===== src/rtl/lsb_serializer_if.sv =====
// lsb_serializer_if: load handshake and serial output bundle for lsb_serializer.
// master = the word producer / stream consumer side, slave = the serializer.
interface lsb_serializer_if #(
    parameter int DATA_SIZE = 8
);
    logic                 load_valid;
    logic                 load_ready;
    logic [DATA_SIZE-1:0] d;
    logic                 q_serial;
    logic                 q_valid;
    logic                 q_first;
    logic                 q_last;
    logic                 done;

    modport master (
        output load_valid,
        output d,
        input  load_ready,
        input  q_serial,
        input  q_valid,
        input  q_first,
        input  q_last,
        input  done
    );

    modport slave (
        input  load_valid,
        input  d,
        output load_ready,
        output q_serial,
        output q_valid,
        output q_first,
        output q_last,
        output done
    );
endinterface


===== src/rtl/lsb_serializer.sv =====
// lsb_serializer: parallel-in, serial-out transmitter, LSB first, with
// first/last framing strobes, a done pulse and gap-free back-to-back frames.
// Optional feature: define SERIALIZER_PARITY_EN to append an even-parity bit
// to every frame (frame length becomes DATA_SIZE+1).
module lsb_serializer #(
    parameter int DATA_SIZE = 8
) (
    input  logic             clk,
    input  logic             rst_n,
    input  logic             en,
    lsb_serializer_if.slave  bus
);

`ifdef SERIALIZER_PARITY_EN
    localparam int FRAME_LEN = DATA_SIZE + 1;
`else
    localparam int FRAME_LEN = DATA_SIZE;
`endif
    localparam int             CNT_W = $clog2(FRAME_LEN);
    localparam logic [CNT_W-1:0] LAST = CNT_W'(FRAME_LEN - 1);

    typedef enum logic {
        IDLE,
        SHIFT
    } state_t;

    state_t               state_q, state_d;
    logic [DATA_SIZE-1:0] sr_q, sr_d;
    logic [CNT_W-1:0]     cnt_q, cnt_d;
    logic                 q_serial_q, q_serial_d;
    logic                 q_valid_q, q_valid_d;
    logic                 q_first_q, q_first_d;
    logic                 q_last_q, q_last_d;
    logic                 done_q, done_d;
`ifdef SERIALIZER_PARITY_EN
    logic                 parity_q, parity_d;
`endif

    logic at_last;
    logic accept;
    logic next_bit;

    // The final frame bit is on the line; a new word may replace it seamlessly.
    assign at_last        = (state_q == SHIFT) && (cnt_q == LAST);
    assign bus.load_ready = en && ((state_q == IDLE) || at_last);
    assign accept         = bus.load_valid && bus.load_ready;

    // Bit that follows the one currently on q_serial (parity slot after the last data bit).
    always_comb begin
`ifdef SERIALIZER_PARITY_EN
        next_bit = (cnt_q == CNT_W'(DATA_SIZE - 1)) ? parity_q : sr_q[1];
`else
        next_bit = sr_q[1];
`endif
    end

    // Next-state logic: accept, shift, or end-of-frame; everything holds when en=0.
    always_comb begin
        state_d    = state_q;
        sr_d       = sr_q;
        cnt_d      = cnt_q;
        q_serial_d = q_serial_q;
        q_valid_d  = q_valid_q;
        q_first_d  = q_first_q;
        done_d     = 1'b0;
`ifdef SERIALIZER_PARITY_EN
        parity_d   = parity_q;
`endif
        if (en) begin
            done_d = at_last;
            if (accept) begin
                state_d    = SHIFT;
                sr_d       = bus.d;
                cnt_d      = '0;
                q_serial_d = bus.d[0];
                q_valid_d  = 1'b1;
                q_first_d  = 1'b1;
`ifdef SERIALIZER_PARITY_EN
                parity_d   = ^bus.d;
`endif
            end else if (state_q == SHIFT) begin
                if (cnt_q != LAST) begin
                    sr_d       = {1'b0, sr_q[DATA_SIZE-1:1]};
                    cnt_d      = cnt_q + CNT_W'(1);
                    q_serial_d = next_bit;
                    q_first_d  = 1'b0;
                end else begin
                    state_d    = IDLE;
                    q_serial_d = 1'b0;
                    q_valid_d  = 1'b0;
                    q_first_d  = 1'b0;
                end
            end
        end
        q_last_d = (state_d == SHIFT) && (cnt_d == LAST);
    end

    // State and registered outputs, synchronous active-low reset.
    always_ff @(posedge clk) begin
        if (!rst_n) begin
            state_q    <= IDLE;
            sr_q       <= '0;
            cnt_q      <= '0;
            q_serial_q <= 1'b0;
            q_valid_q  <= 1'b0;
            q_first_q  <= 1'b0;
            q_last_q   <= 1'b0;
            done_q     <= 1'b0;
`ifdef SERIALIZER_PARITY_EN
            parity_q   <= 1'b0;
`endif
        end else begin
            state_q    <= state_d;
            sr_q       <= sr_d;
            cnt_q      <= cnt_d;
            q_serial_q <= q_serial_d;
            q_valid_q  <= q_valid_d;
            q_first_q  <= q_first_d;
            q_last_q   <= q_last_d;
            done_q     <= done_d;
`ifdef SERIALIZER_PARITY_EN
            parity_q   <= parity_d;
`endif
        end
    end

    // During data bits the line must mirror the low end of the shift register.
    always_ff @(posedge clk) begin
        if (rst_n && (state_q == SHIFT) && (int'(cnt_q) < DATA_SIZE)) begin
            assert (q_serial_q == sr_q[0]);
        end
    end

    assign bus.q_serial = q_serial_q;
    assign bus.q_valid  = q_valid_q;
    assign bus.q_first  = q_first_q;
    assign bus.q_last   = q_last_q;
    assign bus.done     = done_q;

endmodule


===== src/flat_wrapper.sv =====
// flat-port wrapper written by rule: the top's interface ports become plain ports
module lsb_serializer_flat 
#(
    parameter int DATA_SIZE = 8
)
  (clk, rst_n, en, bus_load_valid, bus_d, bus_load_ready, bus_q_serial, bus_q_valid, bus_q_first, bus_q_last, bus_done);
  lsb_serializer_if #(.DATA_SIZE(DATA_SIZE)) bus_i ();
  input  logic clk;
  input  logic rst_n;
  input  logic en;
  input wire logic [$bits(bus_i.load_valid)-1:0] bus_load_valid;
  input wire logic [$bits(bus_i.d)-1:0] bus_d;
  output wire logic [$bits(bus_i.load_ready)-1:0] bus_load_ready;
  output wire logic [$bits(bus_i.q_serial)-1:0] bus_q_serial;
  output wire logic [$bits(bus_i.q_valid)-1:0] bus_q_valid;
  output wire logic [$bits(bus_i.q_first)-1:0] bus_q_first;
  output wire logic [$bits(bus_i.q_last)-1:0] bus_q_last;
  output wire logic [$bits(bus_i.done)-1:0] bus_done;
  assign bus_i.load_valid = bus_load_valid;
  assign bus_i.d = bus_d;
  assign bus_load_ready = bus_i.load_ready;
  assign bus_q_serial = bus_i.q_serial;
  assign bus_q_valid = bus_i.q_valid;
  assign bus_q_first = bus_i.q_first;
  assign bus_q_last = bus_i.q_last;
  assign bus_done = bus_i.done;
  lsb_serializer #(.DATA_SIZE(DATA_SIZE)) u_core (.clk(clk), .rst_n(rst_n), .en(en), .bus(bus_i));
endmodule

===== config.mk =====
export PLATFORM = ihp-sg13g2
export DESIGN_NAME = lsb_serializer_flat
export DESIGN_NICKNAME = d
export VERILOG_FILES = /design/src/rtl/lsb_serializer_if.sv /design/src/rtl/lsb_serializer.sv /design/src/flat_wrapper.sv
export SDC_FILE = /design/constraint.sdc
export NUM_CORES = 1
export LEC_CHECK = 0
export ABC_AREA = 1
export BUFFER_PORTS_ARGS = -buffer_cell sg13g2_buf_2
export CAP_MARGIN = 20
export CORE_MARGIN = 20
export CORE_UTILIZATION = 38
export CTS_BUF_LIST = sg13g2_buf_2
export DETAILED_ROUTE_END_ITERATION = 10
export GPL_TIMING_DRIVEN = 0
export PLACE_DENSITY = 0.61
export SETUP_SLACK_MARGIN = 0.5
export SKIP_CTS_REPAIR_TIMING = 1
export SLEW_MARGIN = 20
export SYNTH_ARGS = -nofsm -noshare
export SYNTH_HDL_FRONTEND = slang
export SYNTH_SLANG_ARGS = --single-unit

===== constraint.sdc =====
create_clock -name clk -period 1.3 [get_ports clk]
set_clock_uncertainty 0.05 [all_clocks]
set_input_delay 0.325 -clock clk [delete_from_list [all_inputs] [get_ports clk]]
set_output_delay 0.325 -clock clk [all_outputs]
set_load 0.05 [all_outputs]

* After elaboration in Yosys (flattened, before gate mapping)
Index checks and enable logic that the tools add are counted.
** Operators by class
- Add/subtract/negate cells :: 1
- Equal/unequal tests :: 4
- Muxes and demuxes :: 19
- Bitwise gates (word level) :: 1
- Reductions and logical operators :: 11
** Operators with widths (count)
- 2-to-1 mux 8 bit :: 3
- 2-to-1 mux 1 bit :: 12
- 2-to-1 mux 3 bit :: 4
- == test 3 bit, second input constant :: 2
- AND reduction 3 bit :: 2
- logical AND 1 bit :: 4
- AND reduction 2 bit :: 2
- nonzero test 2 bit :: 2
- adder 3 x 1 -> 3 bit, second input constant :: 1
- != test 3 bit, second input constant :: 1
- != test 2 x 1 -> 1 bit, second input constant :: 1
- logical OR 1 bit :: 1
- NOT 1 bit :: 1
** Storage, ports and cells
- Register bits :: 17
- Input port bits :: 12
- Output and inout port bits :: 6
- Logic and storage cells :: 44

* Longest topological paths before layout
Gate-level depths: netlist (run 1).
- Depth in word-level cells :: 9
- Gate-level depth with buffers :: 7
- Depth with buffers taken out :: 7

* Worst setup path before layout (run 1)
OpenSTA, ideal clock, no wires.
- Path type :: reg2out
- Start :: reg u_core.cnt_q[1]
- End :: out bus_load_ready
- Data arrival time :: 0.767 ns
- Required time :: 0.925 ns
- Setup slack :: 0.158 ns
- Cell stages (with the launch flop) :: 3
- Path buffers :: 0
- Cell sequence :: dfrbpq_1 > nand3_1 > a21oi_1
** Between the ends
- Longest elaborated chain between the ends :: 4
** Ends and longest elaborated chain
- start, declared :: RTL line lsb_serializer.sv:29 : logic [CNT_W-1:0] cnt_q, cnt_d;
- start signal, assigned :: RTL line lsb_serializer.sv:115 : cnt_q <= cnt_d;
- == test 3 bit :: RTL line lsb_serializer.sv:44 : assign at_last = (state_q == SHIFT) && (cnt_q == LAST);
- logical AND 1 bit :: RTL line lsb_serializer.sv:44
- logical OR 1 bit :: RTL line lsb_serializer.sv:45 : assign bus.load_ready = en && ((state_q == IDLE) || at_last);
- logical AND 1 bit :: RTL line lsb_serializer.sv:45
- end, declared :: RTL line flat_wrapper.sv:13 : output wire logic [$bits(bus_i.load_ready)-1:0] bus_load_ready;
Every way passes these cells.

* Worst setup path after layout (run 1)
- Start :: reg u_core.cnt_q[0]
- End :: out bus_load_ready
Same word-level chain as after synthesis.

==> impl_metrics.tcl, run 1 <==
set metrics [dict create \
    status "completed" \
    tap_cells 0 \
    n_antenna_cell 0 \
    gp_congestion 0.498 \
    period_share_pct 92.8 \
    cts_tree "built" \
    critPathMaxFanout 5 \
    pin_count 18 \
    slew_violations 0 \
    wire_per_inst_um 19.4 \
    crit_required_ns 0.93 \
    rsz0062_at_grt "yes" \
    period_minus_slack_ns 1.21 \
    drive_gt1_share_pct 40.7 \
    ant_nets 0 \
    worst-setup-path-type "flip-flop to output pin" \
    cts_buffers 5 \
    vias 872 \
    finalHoldViolations 0 \
    crit_top_cell "buf_8" \
    overflow 0 \
    layout_common_cells "22 x buf_2, 22 x buf_1, 16 x nand2_2, 16 x tiehi" \
    top_layer_used "Metal4" \
    htreeDepth 2 \
    drc_errors 0 \
    clock_path_buffers 2 \
    numClockSinks 16 \
    max_slew_margin_pct 95.1 \
    end_kind "output pin" \
    die_area_mm2 0.0106 \
    synth-seq-cells 16 \
    yosysUniqueCellTypes 17 \
    p_leak_nw 91.8 \
    wl_metal3_um 1350 \
    drv_fanout 0 \
    ys_warn_count 1 \
    dieHeight_um 103 \
    numPortBuffers 16 \
    drv_cap 0 \
    grt_antenna_before_repair 0 \
    dp_hpwl_um 2280 \
    fin_nets 183 \
    clock_latency_ns 0.19 \
    routed_wl_um 3340 \
    clkTransAtPathRegs_ns 0.06 \
    grt_max_degree 9 \
    path_buf_inv 3 \
    grt_pass1_vias 745 \
    wl_metal2_um 1820 \
    grt_first_pass_wirelength_um 4590 \
    area_growth_pct 53.6 \
    max_stage_delay_ns 0.20 \
    grt_usage_pct 4.12 \
    vias_per_cell 5.07 \
    cp.arrival_ns 0.83 \
    total_power_w 0.00111 \
    path_cells "nand3_1, buf_4, buf_8, a21oi_2, buf_8" \
    drt_iter0_drc 46 \
    irDropWorstVdd_uv 5670 \
    hold_path.class "primary input to flip-flop" \
    cp-start-kind "flip-flop" \
    syn_avg_cell_area_um2 14.6 \
    worstMarginPinSlew_ns 0.123 \
    die_w_um 103 \
    setup_violations 0 \
    max_freq_mhz 829 \
    slowest_stage "dfrbpq_2" \
    cts-root-buf "buf_2" \
    syn_area_mm2 0.00150 \
    coreArea_mm2 0.00354 \
    wl_metal4_um 166 \
    dr.pass1.iters 4 \
    ys_seq_area_share_pct 52.1 \
    rows 15 \
    postLayoutCoreUtil_pct 65.3 \
    syn_inst 103 \
    p_per_area_mw_per_mm2 481 \
    start_util_pct 42.5 \
    crit_family "buffers and inverters" \
    regToRegSetupSlack_ns 0.29 \
]
## worst paths after layout
path	start	end	cells past startpoint
setup / recovery	u_core.cnt_q[0]	bus_load_ready	5
hold / removal	rst_n	u_core.sr_q[1]	3
setup reg to reg	u_core.cnt_q[0]	u_core.sr_q[5]	10
hold reg to reg	u_core.sr_q[7]	u_core.sr_q[7]	2
## power by group
group	internal, W	switching (W)
Combinational	0.0000765	0.0000902
Sequential	0.000698	0.0000123
Clock	0.000120	0.000115
Total	0.000895	0.000217
## per-stage QoR
| step | cell area (µm²) | std cells | TNS, ns | worst slack (ns) | hold WS, ns |
|---|---|---|---|---|---|
| global placement | 1790 | 134 | 0 | 0.0996 | 0.246 |
| finish | 2310 | 172 | 0 | 0.0930 | 0.251 |
| global route | 2310 | 172 | 0 | 0.0307 | 0.251 |
| detailed placement | 1810 | 138 | -0.665 | -0.106 | 0.247 |
| CTS | 1890 | 146 | -0.741 | -0.120 | 0.236 |
| floorplan | 1640 | 118 | 0 | 0.291 | 0.227 |
## worst register-to-register path: cells and delay by family (launching register included)
kind	cells	stage delay [ns]
buffers and inverters	3	0.28
flip-flops	1	0.20
AND/OR/NAND/NOR	7	0.36
## kinds of logic (layout without fill, tap and decap cells)
logic type | Yosys count | after routing | share of synthesized area (%)
AO/OA/AOI/OAI | 16 | 16 | 9.89
buffers and inverters | 6 | 60 | 3.02
other | 1 | 16 | 0.483
AND/OR/NAND/NOR | 64 | 64 | 34.5
flip-flops | 16 | 16 | 52.1
## layout make-up
class | count | area, µm²
Tie cell | 16 | 116
Clock buffer | 8 | 72.6
Fill cell | 188 | 1230
Multi-Input combinational cell | 80 | 758
Sequential cell | 16 | 798
Inverter | 5 | 36.3
Buffer | 1 | 14.5
Timing Repair Buffer | 46 | 513
## flip-flops by register name (all words and copies together) (netlist names)
register and count:
u_core.sr_q 7, u_core.cnt_q 3, u_core.bus.done 1, u_core.bus.q_first 1, u_core.bus.q_last 1, u_core.bus.q_serial 1
u_core.bus.q_valid 1, u_core.state_q 1
## cells in the mapped netlist
library cell	number	area share (%)
nand3_1	12	7.2
nor2_1	17	8.2
buf_4	1	0.97
tiehi	1	0.48
and2_1	3	1.8
nand2_1	24	12
inv_2	2	0.97
nand3b_1	1	0.84
o21ai_1	7	4.2
a21oi_1	8	4.8
nand2_2	3	2.2
and3_1	1	0.84
nor2b_1	2	1.2
inv_1	3	1.1
nor3_1	1	0.60
dfrbpq_1	16	52
a21o_1	1	0.84
## per-layer routing
metal | up-vias | track usage (%)
Metal1 | 469 | -
Metal2 | 374 | 10.7
Metal3 | 29 | 6.37
Metal4 | 0 | 0
Metal5 | - | 0
(Power assumes the default switching activity.)
==> run 2: changes to the inputs <==
--- a/config.mk
+++ b/config.mk
@@ -8,12 +8,14 @@
 export ABC_AREA = 1
 export BUFFER_PORTS_ARGS = -buffer_cell sg13g2_buf_2
 export CAP_MARGIN = 20
+export CELL_PAD_IN_SITES_DETAIL_PLACEMENT = 0
+export CELL_PAD_IN_SITES_GLOBAL_PLACEMENT = 1
 export CORE_MARGIN = 20
 export CORE_UTILIZATION = 38
 export CTS_BUF_LIST = sg13g2_buf_2
 export DETAILED_ROUTE_END_ITERATION = 10
 export GPL_TIMING_DRIVEN = 0
-export PLACE_DENSITY = 0.61
+export PLACE_DENSITY = 0.75
 export SETUP_SLACK_MARGIN = 0.5
 export SKIP_CTS_REPAIR_TIMING = 1
 export SLEW_MARGIN = 20
==> constraint.sdc (replaced) <==
create_clock -name clk -period 1.27 [get_ports clk]
set_clock_uncertainty 0.05 [all_clocks]
set_input_delay 0.3175 -clock clk [delete_from_list [all_inputs] [get_ports clk]]
set_output_delay 0.3175 -clock clk [all_outputs]
set_load 0.05 [all_outputs]
==> run 2 against run 1 <==
Against the previous run:
- via count is 7.8% lower
- critical path type unchanged
- non-clock buffer count is 10 lower
- first-iteration DRC count shrank 48%
- largest cell class unchanged
==> impl_metrics.tcl, run 2 (synthesis gave the netlist of run 1 again) <==
set metrics [dict create \
    die_w_um 103 \
    grt_antenna_before_repair 0 \
    start_util_pct 42.5 \
    rsz0062_at_grt "yes" \
    die_area_mm2 0.0106 \
    status "completed" \
    fin_hold_ws_ns 0.251 \
    htreeDepth 2 \
    hold_path.class "flip-flop to flip-flop" \
    critPathMaxFanout 5 \
    postLayoutCoreUtil_pct 62.1 \
    cp.arrival_ns 0.76 \
    reg_top3 "u_core.sr_q (7), u_core.cnt_q (3)" \
    wl_metal4_um 46 \
    drv_cap 0 \
    fin_nets 173 \
    coreArea_mm2 0.00354 \
    grt_usage_pct 4.13 \
    setup_violations 0 \
    clock_path_buffers 2 \
    fin_tns_setup_ns 0 \
    overflow 0 \
    cts_buffers 5 \
    wl_metal3_um 1390 \
    max_slew_margin_pct 95.4 \
    layout_common_cells "22 x buf_2, 18 x nand2_1, 16 x tiehi" \
    drv_fanout 0 \
    grt_pass1_vias 787 \
    clkTransAtPathRegs_ns 0.06 \
    max_freq_mhz 885 \
    cts-root-buf "buf_2" \
    grt_first_pass_wirelength_um 4620 \
    worstMarginPinSlew_ns 0.116 \
    final_common_cell "buf_2" \
    end_kind "output pin" \
    clock_latency_ns 0.18 \
    finalHoldViolations 0 \
    ant_nets 0 \
    top_register "u_core.sr_q" \
    routed_wl_um 3100 \
    p_per_area_mw_per_mm2 509 \
    period_minus_slack_ns 1.13 \
    rows 15 \
    largest_reg_flops 7 \
    vias 804 \
    dr.pass1.iters 4 \
    crit_required_ns 0.90 \
    wl_metal2_um 1660 \
    worst-setup-path-type "flip-flop to output pin" \
    dieHeight_um 103 \
    vias_per_cell 4.96 \
    period_share_pct 89.0 \
    wire_per_inst_um 19.2 \
    irDropWorstVdd_uv 5170 \
    grt_max_degree 9 \
    numPortBuffers 16 \
    tap_cells 0 \
    area_growth_pct 46.0 \
    drive_gt1_share_pct 38.3 \
    slew_violations 0 \
    drc_errors 0 \
    gp_congestion 0.508 \
    cp-start-kind "flip-flop" \
    dp_hpwl_um 2240 \
    cts_tree "built" \
    n_antenna_cell 0 \
    drt_iter0_drc 24 \
    p_leak_nw 95.0 \
    numClockSinks 16 \
    total_power_w 0.00112 \
    pin_count 18 \
]
==> run 2: cell count changes in the layout (fill, tap and decap cells not counted), sizes merged <==
cell | before | now
buf | 55 | 45
==> run 2: report_power, final <==
group | internal (W) | switching (W)
sequential | 0.000715 | 0.0000122
clock | 0.000123 | 0.000113
combinational | 0.0000702 | 0.0000838
total | 0.000908 | 0.000209
==> run 2: worst max-delay path, cell delays in order, from the launching register on <==
cell and delay (ns):
dfrbpq_2 0.20, nand3_1 0.09, buf_4 0.10, a21oi_2 0.09
buf_8 0.11
==> run 2: cell type report <==
| class | count | area [µm²] |
|---|---|---|
| plain buffers | 1 | 14.5 |
| multi-input cells | 80 | 731 |
| fillers | 204 | 1340 |
| repair buffers | 36 | 425 |
| inverters | 5 | 38.1 |
| flip-flops and latches | 16 | 798 |
| tie cells | 16 | 116 |
| clock buffers | 8 | 72.6 |
==> run 2: per-layer routing <==
layer	global-route usage (%)	share of wire, %
Metal5	0	0
Metal4	0	1.5
Metal3	7.25	45
Metal2	9.55	54
==> run 2: path summary, 6_finish.rpt <==
check                                     start                end  slack [ns]  cells after the start
worst min-delay path             u_core.sr_q[7]     u_core.sr_q[7]        0.25                      2
worst min register to register   u_core.sr_q[7]     u_core.sr_q[7]        0.25                      2
worst max register to register  u_core.cnt_q[2]  u_core.bus.q_last        0.20                      8
worst max-delay path            u_core.cnt_q[0]     bus_load_ready        0.14                      4
==> run 2: through the flow <==
stage | worst slack, ns | instance area, µm² | cells
2_1_floorplan | 0.268 | 1640 | 118
3_3_place_gp | 0.0261 | 1790 | 134
3_5_place_dp | 0.0593 | 1810 | 138
4_1_cts | -0.0291 | 1890 | 146
5_1_grt | 0.0554 | 2200 | 162
6_report | 0.140 | 2200 | 162
==> run 3: changes to the inputs <==
--- a/config.mk
+++ b/config.mk
@@ -10,7 +10,6 @@
 export CAP_MARGIN = 20
 export CELL_PAD_IN_SITES_DETAIL_PLACEMENT = 0
 export CELL_PAD_IN_SITES_GLOBAL_PLACEMENT = 1
-export CORE_MARGIN = 20
 export CORE_UTILIZATION = 38
 export CTS_BUF_LIST = sg13g2_buf_2
 export DETAILED_ROUTE_END_ITERATION = 10
==> run 3 against run 2 <==
Against the previous run:
- utilization is 2.6 points lower
- sequential power hardly changed
- die area is 9.5% lower
- global-route usage is 0.47 points higher
- cell count is 3.7% higher
- sequential share of layout area is 0.85 points lower
==> impl_metrics.tcl, run 3 (synthesis gave the netlist of run 1 again) <==
set metrics [dict create \
    clock_path_buffers 2 \
    irDropWorstVdd_uv 2710 \
    postLayoutCoreUtil_pct 59.4 \
    slew_violations 0 \
    max_slew_margin_pct 94.4 \
    dp_hpwl_um 2080 \
    grt_pass1_vias 768 \
    fin_tns_setup_ns 0 \
    p_switching_w 0.000213 \
    pin_count 18 \
    p_leak_nw 106 \
    n_antenna_cell 0 \
    clkTransAtPathRegs_ns 0.06 \
    clkPwrFrac_pct 21.5 \
    tap_cells 0 \
    dieHeight_um 97.9 \
    gp_congestion 0.455 \
    hold_path.class "primary input to flip-flop" \
    period_minus_slack_ns 1.19 \
    start_util_pct 39.9 \
    setup_slack_ns 0.0774 \
    die_area_mm2 0.00959 \
    die_w_um 97.9 \
    top_register "u_core.sr_q" \
    cts_tree "built" \
    max_freq_mhz 839 \
    p_sw_share_pct 19.0 \
    drc_errors 0 \
    dr.pass1.iters 4 \
    end_kind "output pin" \
    startpoint "u_core.cnt_q[1]" \
    reg_top3 "u_core.sr_q (7), u_core.cnt_q (3)" \
    slowest_stage "dfrbpq_2" \
    wire_per_inst_um 17.6 \
    path_cells "nand3_1, buf_4, buf_8, a21oi_2, buf_8" \
    drt_iter0_drc 33 \
    overflow 0 \
    crit_top_cell "buf_8" \
    status "completed" \
    holdCritStartpoint "rst_n" \
    grt_max_degree 9 \
    cp.arrival_ns 0.83 \
    final_common_cell "buf_2" \
    layout_common_cells "24 x buf_2, 20 x nand2_1, 16 x nor2_1, 16 x buf_1, 16 x tiehi" \
    r2r-start "u_core.cnt_q[1]" \
    vias 825 \
    drv_fanout 0 \
    fin_hold_ws_ns 0.237 \
    grt_first_pass_wirelength_um 4580 \
    nFillCells 220 \
    htreeDepth 2 \
    fin_nets 179 \
    routed_wl_um 2960 \
    critPathMaxFanout 5 \
    coreArea_mm2 0.00377 \
    vias_per_cell 4.91 \
    clock_latency_ns 0.19 \
    dp_slack_ns -0.150 \
    worstMarginPinSlew_ns 0.140 \
    largest_reg_flops 7 \
    p_seq_share_pct 64.5 \
    internal_power_w 0.000911 \
    drv_cap 0 \
    setup_violations 0 \
    numPortBuffers 16 \
    crit_required_ns 0.90 \
    worst-setup-path-type "flip-flop to output pin" \
    finalHoldViolations 0 \
    grt_antenna_before_repair 0 \
    cp-start-kind "flip-flop" \
    drive_gt1_share_pct 35.1 \
    cts_buffers 5 \
    rows 16 \
    rsz0062_at_grt "yes" \
    ant_nets 0 \
    p_per_area_mw_per_mm2 501 \
    period_share_pct 93.9 \
    cts-root-buf "buf_2" \
    area_growth_pct 49.1 \
    max_stage_delay_ns 0.21 \
    grt_usage_pct 4.61 \
    numClockSinks 16 \
    power_frac_comb_pct 14.0 \
]
## run 3: cell types whose count changed in the layout (fill, tap and decap cells not counted), sizes merged
| cell | delta |
|---|---|
| buf | +6 |
## run 3: final cells by class
type	instances	area (µm²)	share of cell area, %
buffer	1	14.5	0.647
clock buffer	8	72.6	3.24
inverter	5	36.3	1.62
multi-input combinational	80	719	32.0
sequential	16	797	35.5
tie	16	116	5.18
timing repair buffer	42	488	21.8
## run 3: critical path: cells and delay by family (launching register included)
kind,cells,cell delay (ns)
DFF,1,0.21
AOI/OAI and AO/OA,1,0.07
and+or+nand+nor,1,0.09
buffers and inverters,3,0.27
## run 3: path summary, 6_finish.rpt
| path | end | slack [ns] | cells after the start |
|---|---|---|---|
| worst min-delay path | u_core.sr_q[1] | 0.24 | 3 |
| worst min register to register | u_core.sr_q[7] | 0.26 | 2 |
| worst max-delay path | bus_load_ready | 0.08 | 5 |
| worst max register to register | u_core.sr_q[6] | 0.17 | 11 |
## run 3: per-layer routing
layer	GRT usage (%)	wire length, µm
Metal2	11.4	1610
Metal3	7.54	1300
Metal4	0	49
Metal5	0	0
## run 3: power by group through the flow
| stage | Combinational [W] | Clock (W) | Sequential, W |
|---|---|---|---|
| after floorplan | 0.0000696 | 0 | 0.000740 |
| after global placement | 0.000113 | 0 | 0.000731 |
| after detailed placement | 0.000117 | 0 | 0.000731 |
| after CTS | 0.000117 | 0.000250 | 0.000721 |
| after global routing | 0.000173 | 0.000278 | 0.000725 |
| final | 0.000157 | 0.000242 | 0.000725 |
## run 3: stage by stage
step                std cells  total power [W]  instance area, µm²
detailed placement        138         0.000848                1810
CTS                       146          0.00109                1890
global route              168          0.00118                2240
global placement          134         0.000844                1790
finish                    168          0.00112                2240
floorplan                 118         0.000810                1640
